--- config.mk ---
export PLATFORM = asap7
export DESIGN_NAME = serial_addsub_unit
export DESIGN_NICKNAME = d
export VERILOG_FILES = /design/src/rtl/serial_addsub_unit.sv
export SDC_FILE = /design/constraint.sdc
export NUM_CORES = 1
export LEC_CHECK = 0
export BUFFER_PORTS_ARGS = -buffer_cell BUFx3_ASAP7_75t_R
export CAP_MARGIN = 20
export CORE_MARGIN = 1
export CORE_UTILIZATION = 25
export CORNER = TC
export CTS_BUF_LIST = BUFx4_ASAP7_75t_R BUFx8_ASAP7_75t_R BUFx16f_ASAP7_75t_R
export CTS_CLUSTER_DIAMETER = 15
export CTS_CLUSTER_SIZE = 12
export DETAILED_ROUTE_END_ITERATION = 16
export PLACE_DENSITY_LB_ADDON = 0.12
export SLEW_MARGIN = 5
export SYNTH_ARGS = -nofsm -noshare
export SYNTH_HDL_FRONTEND = slang
export SYNTH_SLANG_ARGS = --single-unit
--- constraint.sdc ---
# times in ps, capacitances in fF
create_clock -name clk -period 638 [get_ports clk]
set_clock_uncertainty 10 [all_clocks]
set_input_delay 63.8 -clock clk [delete_from_list [all_inputs] [get_ports clk]]
set_output_delay 63.8 -clock clk [all_outputs]
set_load 5 [all_outputs]
--- src/rtl/serial_addsub_unit.sv ---
// ============================================================================
// Module   : serial_addsub_unit
// Brief    : Digit-serial WIDTH-bit ADD/SUB/ADC/SBC unit with N/Z/C/V flags.
// Revision : 1.0 - initial release
// ============================================================================
`default_nettype none

module serial_addsub_unit #(
    parameter int WIDTH = 8,
    parameter int DIGIT = 2
) (
    input  logic             clk,
    input  logic             rst,
    input  logic             start,
    input  logic [1:0]       op,
    input  logic             cin,
    input  logic [WIDTH-1:0] a,
    input  logic [WIDTH-1:0] b,
    output logic             busy,
    output logic             done,
    output logic [WIDTH-1:0] result,
    output logic [3:0]       flags
);

    localparam int c_CYCLES = WIDTH / DIGIT;
    localparam int c_CW     = (c_CYCLES > 1) ? $clog2(c_CYCLES) : 1;
    localparam int c_BW     = $clog2(WIDTH + 1);
    localparam logic [c_CW-1:0] c_LAST = c_CW'(c_CYCLES - 1);

    localparam logic [0:0] c_IDLE = 1'b0;
    localparam logic [0:0] c_RUN  = 1'b1;

    logic [0:0]       r_state;
    logic [0:0]       w_state_next;
    logic [WIDTH-1:0] r_a;
    logic [WIDTH-1:0] r_b;
    logic             r_c;
    logic [c_CW-1:0]  r_cnt;
    logic [WIDTH-1:0] r_work;

    logic             w_accept;
    logic             w_last;
    logic [DIGIT:0]   w_dsum;
    logic             w_cmsb;
    logic [c_BW-1:0]  w_base;
    logic [WIDTH-1:0] w_work_next;

    // ---------------- FSM: state register ----------------
    always_ff @(posedge clk or posedge rst) begin
        if (rst) begin
            r_state <= c_IDLE;
        end else begin
            r_state <= w_state_next;
        end
    end

    // ---------------- FSM: next state ----------------
    always_comb begin
        w_state_next = r_state;
        case (r_state)
            c_IDLE:  if (start)  w_state_next = c_RUN;
            c_RUN:   if (w_last) w_state_next = c_IDLE;
            default: w_state_next = c_IDLE;
        endcase
    end

    // ---------------- FSM: outputs ----------------
    always_comb begin
        busy     = (r_state == c_RUN);
        w_accept = (r_state == c_IDLE) && start;
        w_last   = (r_state == c_RUN) && (r_cnt == c_LAST);
    end

    // Operands shift right so the active digit always sits in the low bits.
    always_comb begin
        w_dsum = {1'b0, r_a[DIGIT-1:0]} + {1'b0, r_b[DIGIT-1:0]} + (DIGIT+1)'(r_c);
        // carry into the digit MSB recovered from sum and operand MSBs
        w_cmsb = w_dsum[DIGIT-1] ^ r_a[DIGIT-1] ^ r_b[DIGIT-1];
        w_base = c_BW'(r_cnt) * c_BW'(DIGIT);
        w_work_next = r_work;
        w_work_next[w_base +: DIGIT] = w_dsum[DIGIT-1:0];
    end

    always_ff @(posedge clk or posedge rst) begin
        if (rst) begin
            r_a    <= '0;
            r_b    <= '0;
            r_c    <= 1'b0;
            r_cnt  <= '0;
            r_work <= '0;
            result <= '0;
            flags  <= 4'b0000;
            done   <= 1'b0;
        end else begin
            done <= 1'b0;
            if (w_accept) begin
                r_a   <= a;
                r_b   <= op[0] ? ~b : b;
                r_c   <= op[1] ? cin : op[0];
                r_cnt <= '0;
            end else if (busy) begin
                r_a    <= r_a >> DIGIT;
                r_b    <= r_b >> DIGIT;
                r_c    <= w_dsum[DIGIT];
                r_work <= w_work_next;
                if (w_last) begin
                    r_cnt  <= '0;
                    result <= w_work_next;
                    flags  <= {w_cmsb ^ w_dsum[DIGIT],
                               w_dsum[DIGIT],
                               (w_work_next == '0),
                               w_work_next[WIDTH-1]};
                    done   <= 1'b1;
                end else begin
                    r_cnt <= r_cnt + c_CW'(1);
                end
            end
        end
    end

endmodule

`default_nettype wire

# Word level (Yosys, flattened, before mapping)
# Cells that the tools add are included.
# totals
word_cells	46
ff_bits	41
# op_classes
n_bitwise	6
n_mux	18
addsub	4
n_eq_ne	1
reduce_logical	6
shift	2
# op_table
op	count
$mux W8	5
$bwmux W8	1
$logic_not A8 Y1	1
$mux W1	8
$not A8 Y8	1
$shift A2 B6 Y8 const A	1
$shiftx A2 B6 Y8	1
$mux W2	3
$neg A3 Y6	1
$add A2 B2 Y3	1
$add A3 B1 Y3	1
$reduce_and A3 Y1	1
$xor A1 B1 Y1	3
$add A2 B1 Y2 const B	1
$eq A2 B2 Y1 const B	1
$logic_and A1 B1 Y1	2
$not A1 Y1	2
$pmux W1 S2	1
$reduce_and A2 Y1	1
$reduce_bool A2 Y1	1

# Longest topological paths before layout
# Gate-level depths: netlist of the first run.
# depth
word_depth	5
mapped_depth	7
depth_no_buf	7

# Worst setup path before layout of the first run
# OpenSTA, ideal clock, no wires.
# synth_path
path_kind	reg2reg
from	reg r_a[0]
to	reg flags[1]
required_ps	609.0
path_stages_with_launch	8
setup_time_ps	19.0
period_less_slack_ps	331.5
setup_slack_ps	306.5
arrival_ps	302.5
cell_sequence	DFFASRHQNx1 -> INVx1 -> FAx1 -> INVx1 -> FAx1 -> AND3x1 -> AND4x1 -> AO31x2
# synth_between
elab_chain_len	5
# synth_lines
item	line	text
start, declared	35	logic [WIDTH-1:0] r_a;
start signal, assigned	102	r_a <= r_a >> DIGIT;
$add A2 B2 Y3	76	w_dsum = {1'b0, r_a[DIGIT-1:0]} + {1'b0, r_b[DIGIT-1:0]} + (DIGIT+1)'(r_c);
$add A3 B1 Y3	76	
$shiftx A2 B6 Y8	81	w_work_next[w_base +: DIGIT] = w_dsum[DIGIT-1:0];
$bwmux W8	81	
$logic_not A8 Y1	111	(w_work_next == '0),
end signal, assigned	109	flags <= {w_cmsb ^ w_dsum[DIGIT],
end, declared	22	output logic [3:0] flags
# No other way between the ends.
# A chain may end at the register's enable or synchronous reset.

# Worst setup path in the final report of the first run
# Same ends and word-level chain as after synthesis.

==> flow_summary.yaml, run 1 <==
status:
  status: "completed"
routing:
  drc: 0
  wirelength_um: 540
  vias: 1898
  firstDrtPassIters: 2
  wl_per_cell_um: 1.55
  via_per_inst: 5.44
  ant_nets: 0
  detailedRoute.firstIterationViolations: 50
grt:
  grt_pass1_vias: 1808
  grt_max_degree: 39
  grt_pass1_wl_um: 877
  grt_busiest_layer: "M2"
  grtUsagem4_pct: 1.94
  grtUsagem2_pct: 9.54
  grt_overflow_total: 0
  gr-usage-m3_pct: 7.85
  grt_use_total_pct: 4.13
power_and_ir_drop:
  vdd_drop_max_v: 0.00270
  seqPwrFrac_pct: 39.2
  p_per_area_nw_per_um2: 10000
  p_leak_uw: 0.0235
  p_sw_uw: 151
  power_frac_clock_pct: 12.4
  intPower_uw: 215
  netSwitchingFraction_pct: 41.3
  combPwrFrac_pct: 48.3
sta:
  finalSetupViolCount: 0
  max_freq_mhz: 2730
  period_minus_slack_ps: 366
  final-hold-violation-count: 0
  slew_violations: 0
  maxSlewHeadroom_pct: 39.7
  rsz0062_at_grt: "no"
  tightest_slew_ps: 193
  period_share_pct: 57.3
  final.setup.tns_ps: 0
placed_design:
  io_buffers: 35
  gp_congestion: 0.503
  dp.final_hpwl_um: 376
run:
  drv_cap: 0
floorplanning:
  die_height_um: 12.9
  dieWidth_um: 12.9
  dieArea_um2: 167
  initial_core_util_pct: 25.4
  row_count: 40
  coreArea_um2: 118
  io_pins: 36
clock_network:
  tritoncts: "done"
  root_buffer: "BUFx4"
  clk_pin_slew_ps: 23
  h-tree-depth: 2
  cts_hold_buf: 0
  clock-sinks: 38
  clk_latency_ps: 55
  cts_resized: 0
  postCtsSetupBuffers: 0
  clockBufferDepth: 2
  cts_inserted_buffers: 5
logic_synthesis:
  yosys_warnings: 1
  syn_area_um2: 29.9
  synth_area_leaders: "DFFASRHQNx1 48%, NAND2x1 7.9%, OA211x2 6.6%"
  syn_inst: 201
  yosysTopAreaCell: "DFFASRHQNx1"
  ys_seq_area_share_pct: 48.1
  yosysTopAreaCellShare_pct: 48.1
  synthDistinctLibCells: 24
  syn-mean-instance-area_um2: 0.149
  ys_ff_latch: 38
hold_path:
  hp-class: "in -> reg"
  worstHoldEndpoint: "r_a[7]"
  holdPathStages: 2
  min-delay-start: "a[7]"
worst_setup_path:
  r2r-end: "flags[1]"
  crit_slowest_cell: "FAx1"
  cp.arrival_ps: 394
  start_kind: "flop"
  reg2reg_depth: 7
  cp_top_family: "adder cells"
  r2r_setup_slack_ps: 272
  end_kind: "flop"
  crit_chain: "INVx1 > FAx1 > INVx1 > FAx1 > AND3x1 > AND4x1 > AO31x2"
  path_max_fanout: 6
  path_class: "reg -> reg"
  cp.required_ps: 666
  cp_num_buf_inv: 2
  cp-startpoint: "r_a[0]"
  r2r_start: "r_a[0]"
  slowest_delay_ps: 114
layout:
  final_core_util_pct: 31.0
  drive_gt1_share_pct: 32.7
  antenna_cells: 0
  layout.nets: 292
  fill_cells: 569
  syn_to_final_growth_pct: 21.9
==> area by class of cell <==
class	instances	area, um^2	area share [%]
Clock inverter	1	0.0583	0.160
Tap cell	80	2.33	6.39
Timing Repair Buffer	37	3.24	8.87
Tie cell	38	1.66	4.56
Multi-Input combinational cell	117	12.5	34.4
Inverter	31	1.46	4.00
Clock buffer	7	0.787	2.16
Sequential cell	38	14.4	39.5
==> per-layer routing <==
metal	wire [um]	vias up
M1	-	743
M2	232	1076
M3	256	61
M4	36	18
M5	14	0
M6	0	0
M7	0	-
==> worst max path at each step <==
| stage | endpoint | slack [ps] | depth (start not counted) |
|---|---|---|---|
| after detailed placement | flags[1] | 279 | 7 |
| after floorplan | flags[1] | 307 | 7 |
| final | flags[1] | 272 | 7 |
| after global placement | flags[1] | 283 | 7 |
| after global routing | flags[1] | 260 | 7 |
| after CTS | flags[1] | 273 | 7 |
==> power by group through the flow <==
stage	logic, uW	clock network [uW]	registers [uW]
final	177	45.5	143
after global routing	186	49.0	147
after CTS	178	46.8	144
after detailed placement	178	0	146
after global placement	178	0	146
after floorplan	170	0	132
==> metrics by stage <==
stage                     cell area [um^2]  power (uW)  hold slack (ps)  std cells  setup WS [ps]
after detailed placement              35.6         325             47.4        341            279
after global placement                35.6         324             46.9        341            283
after global routing                  36.5         382             22.0        349            260
final                                 36.5         366             24.5        349            272
after floorplan                       31.6         302             45.1        238            307
after CTS                             36.5         369             24.0        349            273
==> sequential cells by signal (all words and copies together), names as in the netlist <==
signal / flops
r_work: 6
r_a: 8
r_cnt: 2
flags: 4
done: 1
result: 7
busy: 1
r_c: 1
r_b: 8
==> cells in the mapped netlist <==
cell type / count
DFFASRHQNx1: 38
INVx1: 30
NAND2x1: 27
OA211x2: 17
AOI21x1: 14
OA21x2: 11
AND3x1: 10
AO21x1: 7
BUFx2: 6
XOR2x2: 6
AND4x1: 5
OR3x1: 5
BUFx3: 4
XNOR2x2: 4
BUFx6f: 3
NOR2x1: 3
AND2x2: 2
FAx1: 2
OAI21x1: 2
AO31x2: 1
BUFx12f: 1
INVx8: 1
OR2x2: 1
TIEHIx1: 1
==> cell usage in the layout (no fill, tap or decap), types with 7 or more instances in the layout <==
master | netlist | final
AND3x1 | 10 | 10
AO21x1 | 7 | 7
AOI21x1 | 14 | 14
BUFx3 | 4 | 37
DFFASRHQNx1 | 38 | 38
INVx1 | 30 | 30
NAND2x1 | 27 | 27
OA211x2 | 17 | 17
OA21x2 | 11 | 11
TIEHIx1 | 1 | 38
==> kinds of logic after synthesis <==
logic type                 synth area share (%)
DFF                                        48.1
AOI/OAI and AO/OA                          19.4
xor gates and xnor gates                   5.36
and+or+nand+nor                            15.7
adders and majority gates                  1.36
other                                     0.146
buffers and inverters                      9.84
Note: power is estimated with default switching activity, not from simulation.
==> run 2: changes to the inputs <==
ABC_AREA = 1   (was default)
clock period = 310 ps   (was 638 ps; I/O delays follow)
==> flow_summary.yaml, run 2 <==
floorplanning:
  row_count: 40
  io_pins: 36
  initial_core_util_pct: 25.8
  dieWidth_um: 13.1
  coreArea_um2: 120
  dieArea_um2: 172
  die_height_um: 13.1
logic_synthesis:
  syn_inst: 209
  synthDistinctLibCells: 30
  yosysTopAreaCellShare_pct: 47.9
  synth_top_cells_by_count: "41 x INVx1, 39 x DFFASRHQNx1, 24 x AO21x1, 24 x NOR2x1, 15 x AO22x1"
  synth_most_common_cell: "INVx1"
  syn-mean-instance-area_um2: 0.148
  yosysTopAreaCell: "DFFASRHQNx1"
  synth_area_leaders: "DFFASRHQNx1 48%, AO21x1 6.8%, NOR2x1 6.8%"
  ys_seq_area_share_pct: 47.9
  async_reset_ff_share_pct: 100
  ys_ff_latch: 39
  yosys_warnings: 1
  syn_area_um2: 30.9
  ys.flop_type: "DFFASRHQNx1"
worst_setup_path:
  path_class: "reg -> reg"
  crit_chain: "INVx2 > FAx1 > INVx1 > FAx1 > INVx1 > NOR2x1 > NOR2x1 > NOR2x1 > NAND2x1 > OAI21x1"
  cp.required_ps: 339
  crit_slowest_cell: "DFFASRHQNx1"
  cp_top_family: "adder cells"
  cp_common_cell: "NOR2x1"
  slowest_delay_ps: 61
  path_max_fanout: 3
  cp_num_buf_inv: 3
  end_kind: "flop"
  cp.arrival_ps: 333
  start_kind: "flop"
grt:
  grt_pass1_wl_um: 955
  grt_overflow_total: 0
  grt_use_total_pct: 4.36
  grt_pass1_vias: 1970
  grt_max_degree: 24
clock_network:
  clockBufferDepth: 2
  clk_pin_slew_ps: 23
  clock-sinks: 39
  tritoncts: "done"
  cts_inserted_buffers: 5
  h-tree-depth: 2
  root_buffer: "BUFx4"
  clk_latency_ps: 57
layout:
  final_core_util_pct: 32.9
  syn_to_final_growth_pct: 27.3
  final_cell_mix: "43 x BUFx3, 39 x INVx1, 39 x DFFASRHQNx1, 39 x TIEHIx1"
  largest_registers: "r_a: 8 flops, r_b: 8 flops"
  stdcell_count: 382
  antenna_cells: 0
  layout.nets: 325
  fill_cells: 629
  final_common_cell: "BUFx3"
  drive_gt1_share_pct: 31.1
sta:
  slew_violations: 0
  tightest_slew_ps: 148
  whs_ps: 4.37
  final.setup.worst_slack_ps: 6.52
  period_share_pct: 97.9
  finalSetupViolCount: 0
  rsz0062_at_grt: "yes"
  maxSlewHeadroom_pct: 53.7
  max_freq_mhz: 3300
  final-hold-violation-count: 0
  final.setup.tns_ps: 0
  period_minus_slack_ps: 303
power_and_ir_drop:
  p_per_area_nw_per_um2: 20100
  p_leak_uw: 0.0256
  vdd_drop_max_v: 0.00542
routing:
  ant_nets: 0
  wirelength_um: 571
  drc: 0
  detailedRoute.firstIterationViolations: 44
  vias: 2012
  wl_per_cell_um: 1.49
  firstDrtPassIters: 3
  via_per_inst: 5.27
placed_design:
  io_buffers: 35
  dp.final_hpwl_um: 407
  dpl.cell_count: 358
  dp_slack_ps: 1.41
  gp_congestion: 0.509
run:
  drv_cap: 0
status:
  status: "completed"
hold_path:
  hp-class: "in -> reg"
## run 2: cell count changes after synthesis, sizes merged, moves of 5 or more
cell and change:
AND3 -9, AND4 -5, AO21 +23, AO22 +15, AOI21 -12, INV +12
NAND2 -18, NOR2 +22, OA21 -8, OA211 -17, OAI21 +7, OR3 -5
## run 2: final timing paths
path,startpoint,endpoint,slack [ps],cells past startpoint
worst max register to register,r_a[0],flags[1],7,10
worst min-delay path,b[2],r_b[2],4,3
worst min register to register,r_a[4],r_a[2],56,2
min in group asynchronous,rst,r_a[5],9,3
max in group asynchronous,rst,result[3],193,4
worst max-delay path,r_a[0],flags[1],7,10
## run 2: cell families (layout without fill, tap and decap cells)
logic type / Yosys count / after routing / share of synthesized area, %
flip-flops: 39 / 39 / 47.9
XOR/XNOR: 9 / 9 / 4.67
AO/OA/AOI/OAI: 62 / 62 / 21.7
other: 1 / 39 / 0.142
AND/OR/NAND/NOR: 42 / 42 / 13.2
adder cells (fa/ha/maj): 2 / 2 / 1.32
buffers and inverters: 54 / 109 / 11.1
## run 2: final cells by class
| class | count | area (um^2) | share of cell area (%) |
|---|---|---|---|
| inverters | 43 | 1.98 | 5.04 |
| clock buffers | 8 | 0.962 | 2.45 |
| flip-flops and latches | 39 | 14.8 | 37.6 |
| multi-input cells | 115 | 12.6 | 32.1 |
| well taps | 80 | 2.33 | 5.93 |
| repair buffers | 58 | 4.93 | 12.5 |
| tie cells | 39 | 1.71 | 4.34 |
## run 2: per-stage QoR
step           area, um^2  total power, uW
3_5_place_dp         37.1              687
3_3_place_gp         37.1              688
4_1_cts              39.1              796
2_1_floorplan        32.6              624
5_1_grt              39.3              830
6_report             39.3              791
## run 2: where the power goes
group	total, uW	internal (uW)	switching [uW]	leakage, uW
clock network	106	56.3	49.7	0.00119
logic	428	185	243	0.0181
registers	258	217	40.3	0.00626
## run 2: routing by layer
metal  global-route usage, %  wire [um]  part of all wire, %  vias to the layer above
M1                         -          -                    -                      797
M3                      7.79        259                   45                       62
M7                         0          0                    0                        -
M5                      2.03         28                  4.9                        0
M4                      1.76         30                  5.3                       25
M6                         0          0                    0                        0
M2                      9.96        253                   44                     1128
## run 2: tightest hold or removal path: cells and delay by family
family          cells  cell delay, ps
buf+inv             1              13
compound gates      1              18
xor+xnor            1              25
## run 2: repair_timing
action                                  4_1_cts  5_1_grt
setup buffers                                 0        2
endpoints found under the setup margin        0        4
gates resized for setup                       0        1
hold buffers                                 14        0
endpoints found under the hold margin        25        0
==> run 3: changes to the inputs <==
CORE_UTILIZATION = 52   (was 25)
==> flow_summary.yaml, run 3 (synthesized netlist as in run 2, its figures left out) <==
status:
  violations: "hold timing"
  status: "complete, but fails checks"
layout:
  multi_input_area_um2: 12.6
  final_core_util_pct: 66.1
  seq_area_um2: 14.8
  final_common_cell: "BUFx3"
  stdcell_count: 357
  antenna_cells: 0
  final_cell_mix: "44 x BUFx3, 39 x INVx1, 39 x DFFASRHQNx1, 39 x TIEHIx1"
  drive_gt1_share_pct: 30.9
  final_cell_area_um2: 38.3
  layout.nets: 324
  fill_cells: 320
  syn_to_final_growth_pct: 24.2
  largest_registers: "r_a: 8 flops, r_b: 8 flops"
sta:
  finalSetupViolCount: 0
  period_share_pct: 98.0
  rsz0062_at_grt: "yes"
  final-hold-violation-count: 7
  tightest_slew_ps: 119
  period_minus_slack_ps: 304
  maxSlewHeadroom_pct: 62.7
  max_freq_mhz: 3290
  final.setup.worst_slack_ps: 6.28
  slew_violations: 0
  whs_ps: -3.45
routing:
  via_per_inst: 5.50
  drc: 0
  firstDrtPassIters: 3
  vias: 1963
  detailedRoute.firstIterationViolations: 21
  ant_nets: 0
  wl_m2_um: 206
  route.m3.wl_um: 227
  m4_length_um: 37
  wl_per_cell_um: 1.38
  wirelength_um: 493
clock_network:
  clk_latency_ps: 57
  clk_pin_slew_ps: 24
  root_buffer: "BUFx4"
  h-tree-depth: 2
  cts_inserted_buffers: 5
  clockBufferDepth: 2
  tritoncts: "done"
  clock-sinks: 39
placed_design:
  gp_congestion: 0.508
  io_buffers: 35
  dpl.cell_count: 335
  post_dp_cell_area_um2: 36.5
  dp.final_hpwl_um: 363
  dp_slack_ps: 8.51
worst_setup_path:
  r2r-end: "flags[1]"
  cp_common_cell: "NOR2x1"
  path_class: "reg -> reg"
  r2r_start: "r_a[0]"
  cp_num_buf_inv: 3
  end_kind: "flop"
  cp.required_ps: 338
  reg2reg_depth: 10
  crit_slowest_cell: "DFFASRHQNx1"
  r2r_setup_slack_ps: 6
  cp_top_family: "adder cells"
  cp.arrival_ps: 332
  crit_chain: "INVx2 > FAx1 > INVx1 > FAx1 > INVx1 > NOR2x1 > NOR2x1 > NOR2x1 > NAND2x1 > OAI21x1"
  start_kind: "flop"
  slowest_delay_ps: 61
  path_max_fanout: 3
  cp-startpoint: "r_a[0]"
grt:
  grt_pass1_vias: 1879
  grt_max_degree: 40
  grtUsagem4_pct: 2.40
  grt_pass1_wl_um: 853
  grt_busiest_layer: "M2"
  grtUsagem2_pct: 16.7
  grt_use_total_pct: 6.87
  gr-usage-m3_pct: 12.1
  grt_overflow_total: 0
floorplanning:
  row_count: 28
  dieWidth_um: 9.71
  coreArea_um2: 58.0
  initial_core_util_pct: 53.3
  die_height_um: 9.71
  dieArea_um2: 94.2
  io_pins: 36
power_and_ir_drop:
  combPwrFrac_pct: 55.0
  p_per_area_nw_per_um2: 20200
  seqPwrFrac_pct: 33.2
  p_total_uw: 776
  vdd_drop_max_v: 0.00482
  power_frac_clock_pct: 11.8
  p_sw_uw: 332
  netSwitchingFraction_pct: 42.8
  p_leak_uw: 0.0252
  intPower_uw: 444
hold_path:
  hp-class: "in -> async"
run:
  drv_cap: 0
## run 3: cell types whose count changed in the layout (fill, tap and decap cells not counted), sizes merged
cell / before / now
INV: 43 / 45
BUF: 66 / 63
## run 3: cell type report
cell class / count / share of cell area, %
Sequential cell: 39 / 38.6
Multi-Input combinational cell: 115 / 32.9
Timing Repair Buffer: 57 / 12.5
Inverter: 43 / 5.17
Tie cell: 39 / 4.45
Tap cell: 56 / 4.26
Clock buffer: 6 / 1.79
Clock inverter: 2 / 0.342
## run 3: repair_timing
action	4_1_cts	5_1_grt
endpoints found under the hold margin	9	1
gates resized for setup	0	1
setup endpoints to repair	0	2
setup buffers	0	1
hold buffers	12	1
## run 3: worst max-delay path by stage
stage / to / slack (ps) / cells after the start
after global placement: flags[1] / 11 / 10
after global routing: flags[1] / -8 / 10
after floorplan: flags[1] / -48 / 10
final: flags[1] / 6 / 10
after CTS: flags[1] / 7 / 10
after detailed placement: flags[1] / 9 / 10
## run 3: worst register-to-register path, stage by stage, from the launching register on
cell and delay (ps):
DFFASRHQNx1 61, INVx2 13, FAx1 29, INVx1 20, FAx1 57, INVx1 25
NOR2x1 16, NOR2x1 18, NOR2x1 15, NAND2x1 11, OAI21x1 12
## run 3: metal layers
metal,share of wire (%),up-vias
M1,-,795
M7,0,-
M6,0,0
M5,4.5,0
M2,42,1056
M3,46,91
M4,7.5,21
## run 3: power by group through the flow
stage                     Combinational (uW)  Sequential, uW  Clock, uW
after CTS                                428             258       93.2
after global routing                     449             261       97.5
final                                    427             257       91.9
after detailed placement                 424             261          0
after floorplan                          371             253          0
after global placement                   421             261          0
## run 3: metrics by stage
step | setup TNS, ps | hold slack, ps
after floorplan | -124 | 27.7
after global placement | 0 | 43.2
after global routing | -7.54 | 0.460
after detailed placement | 0 | 43.7
final | 0 | -3.45
after CTS | 0 | 0.446
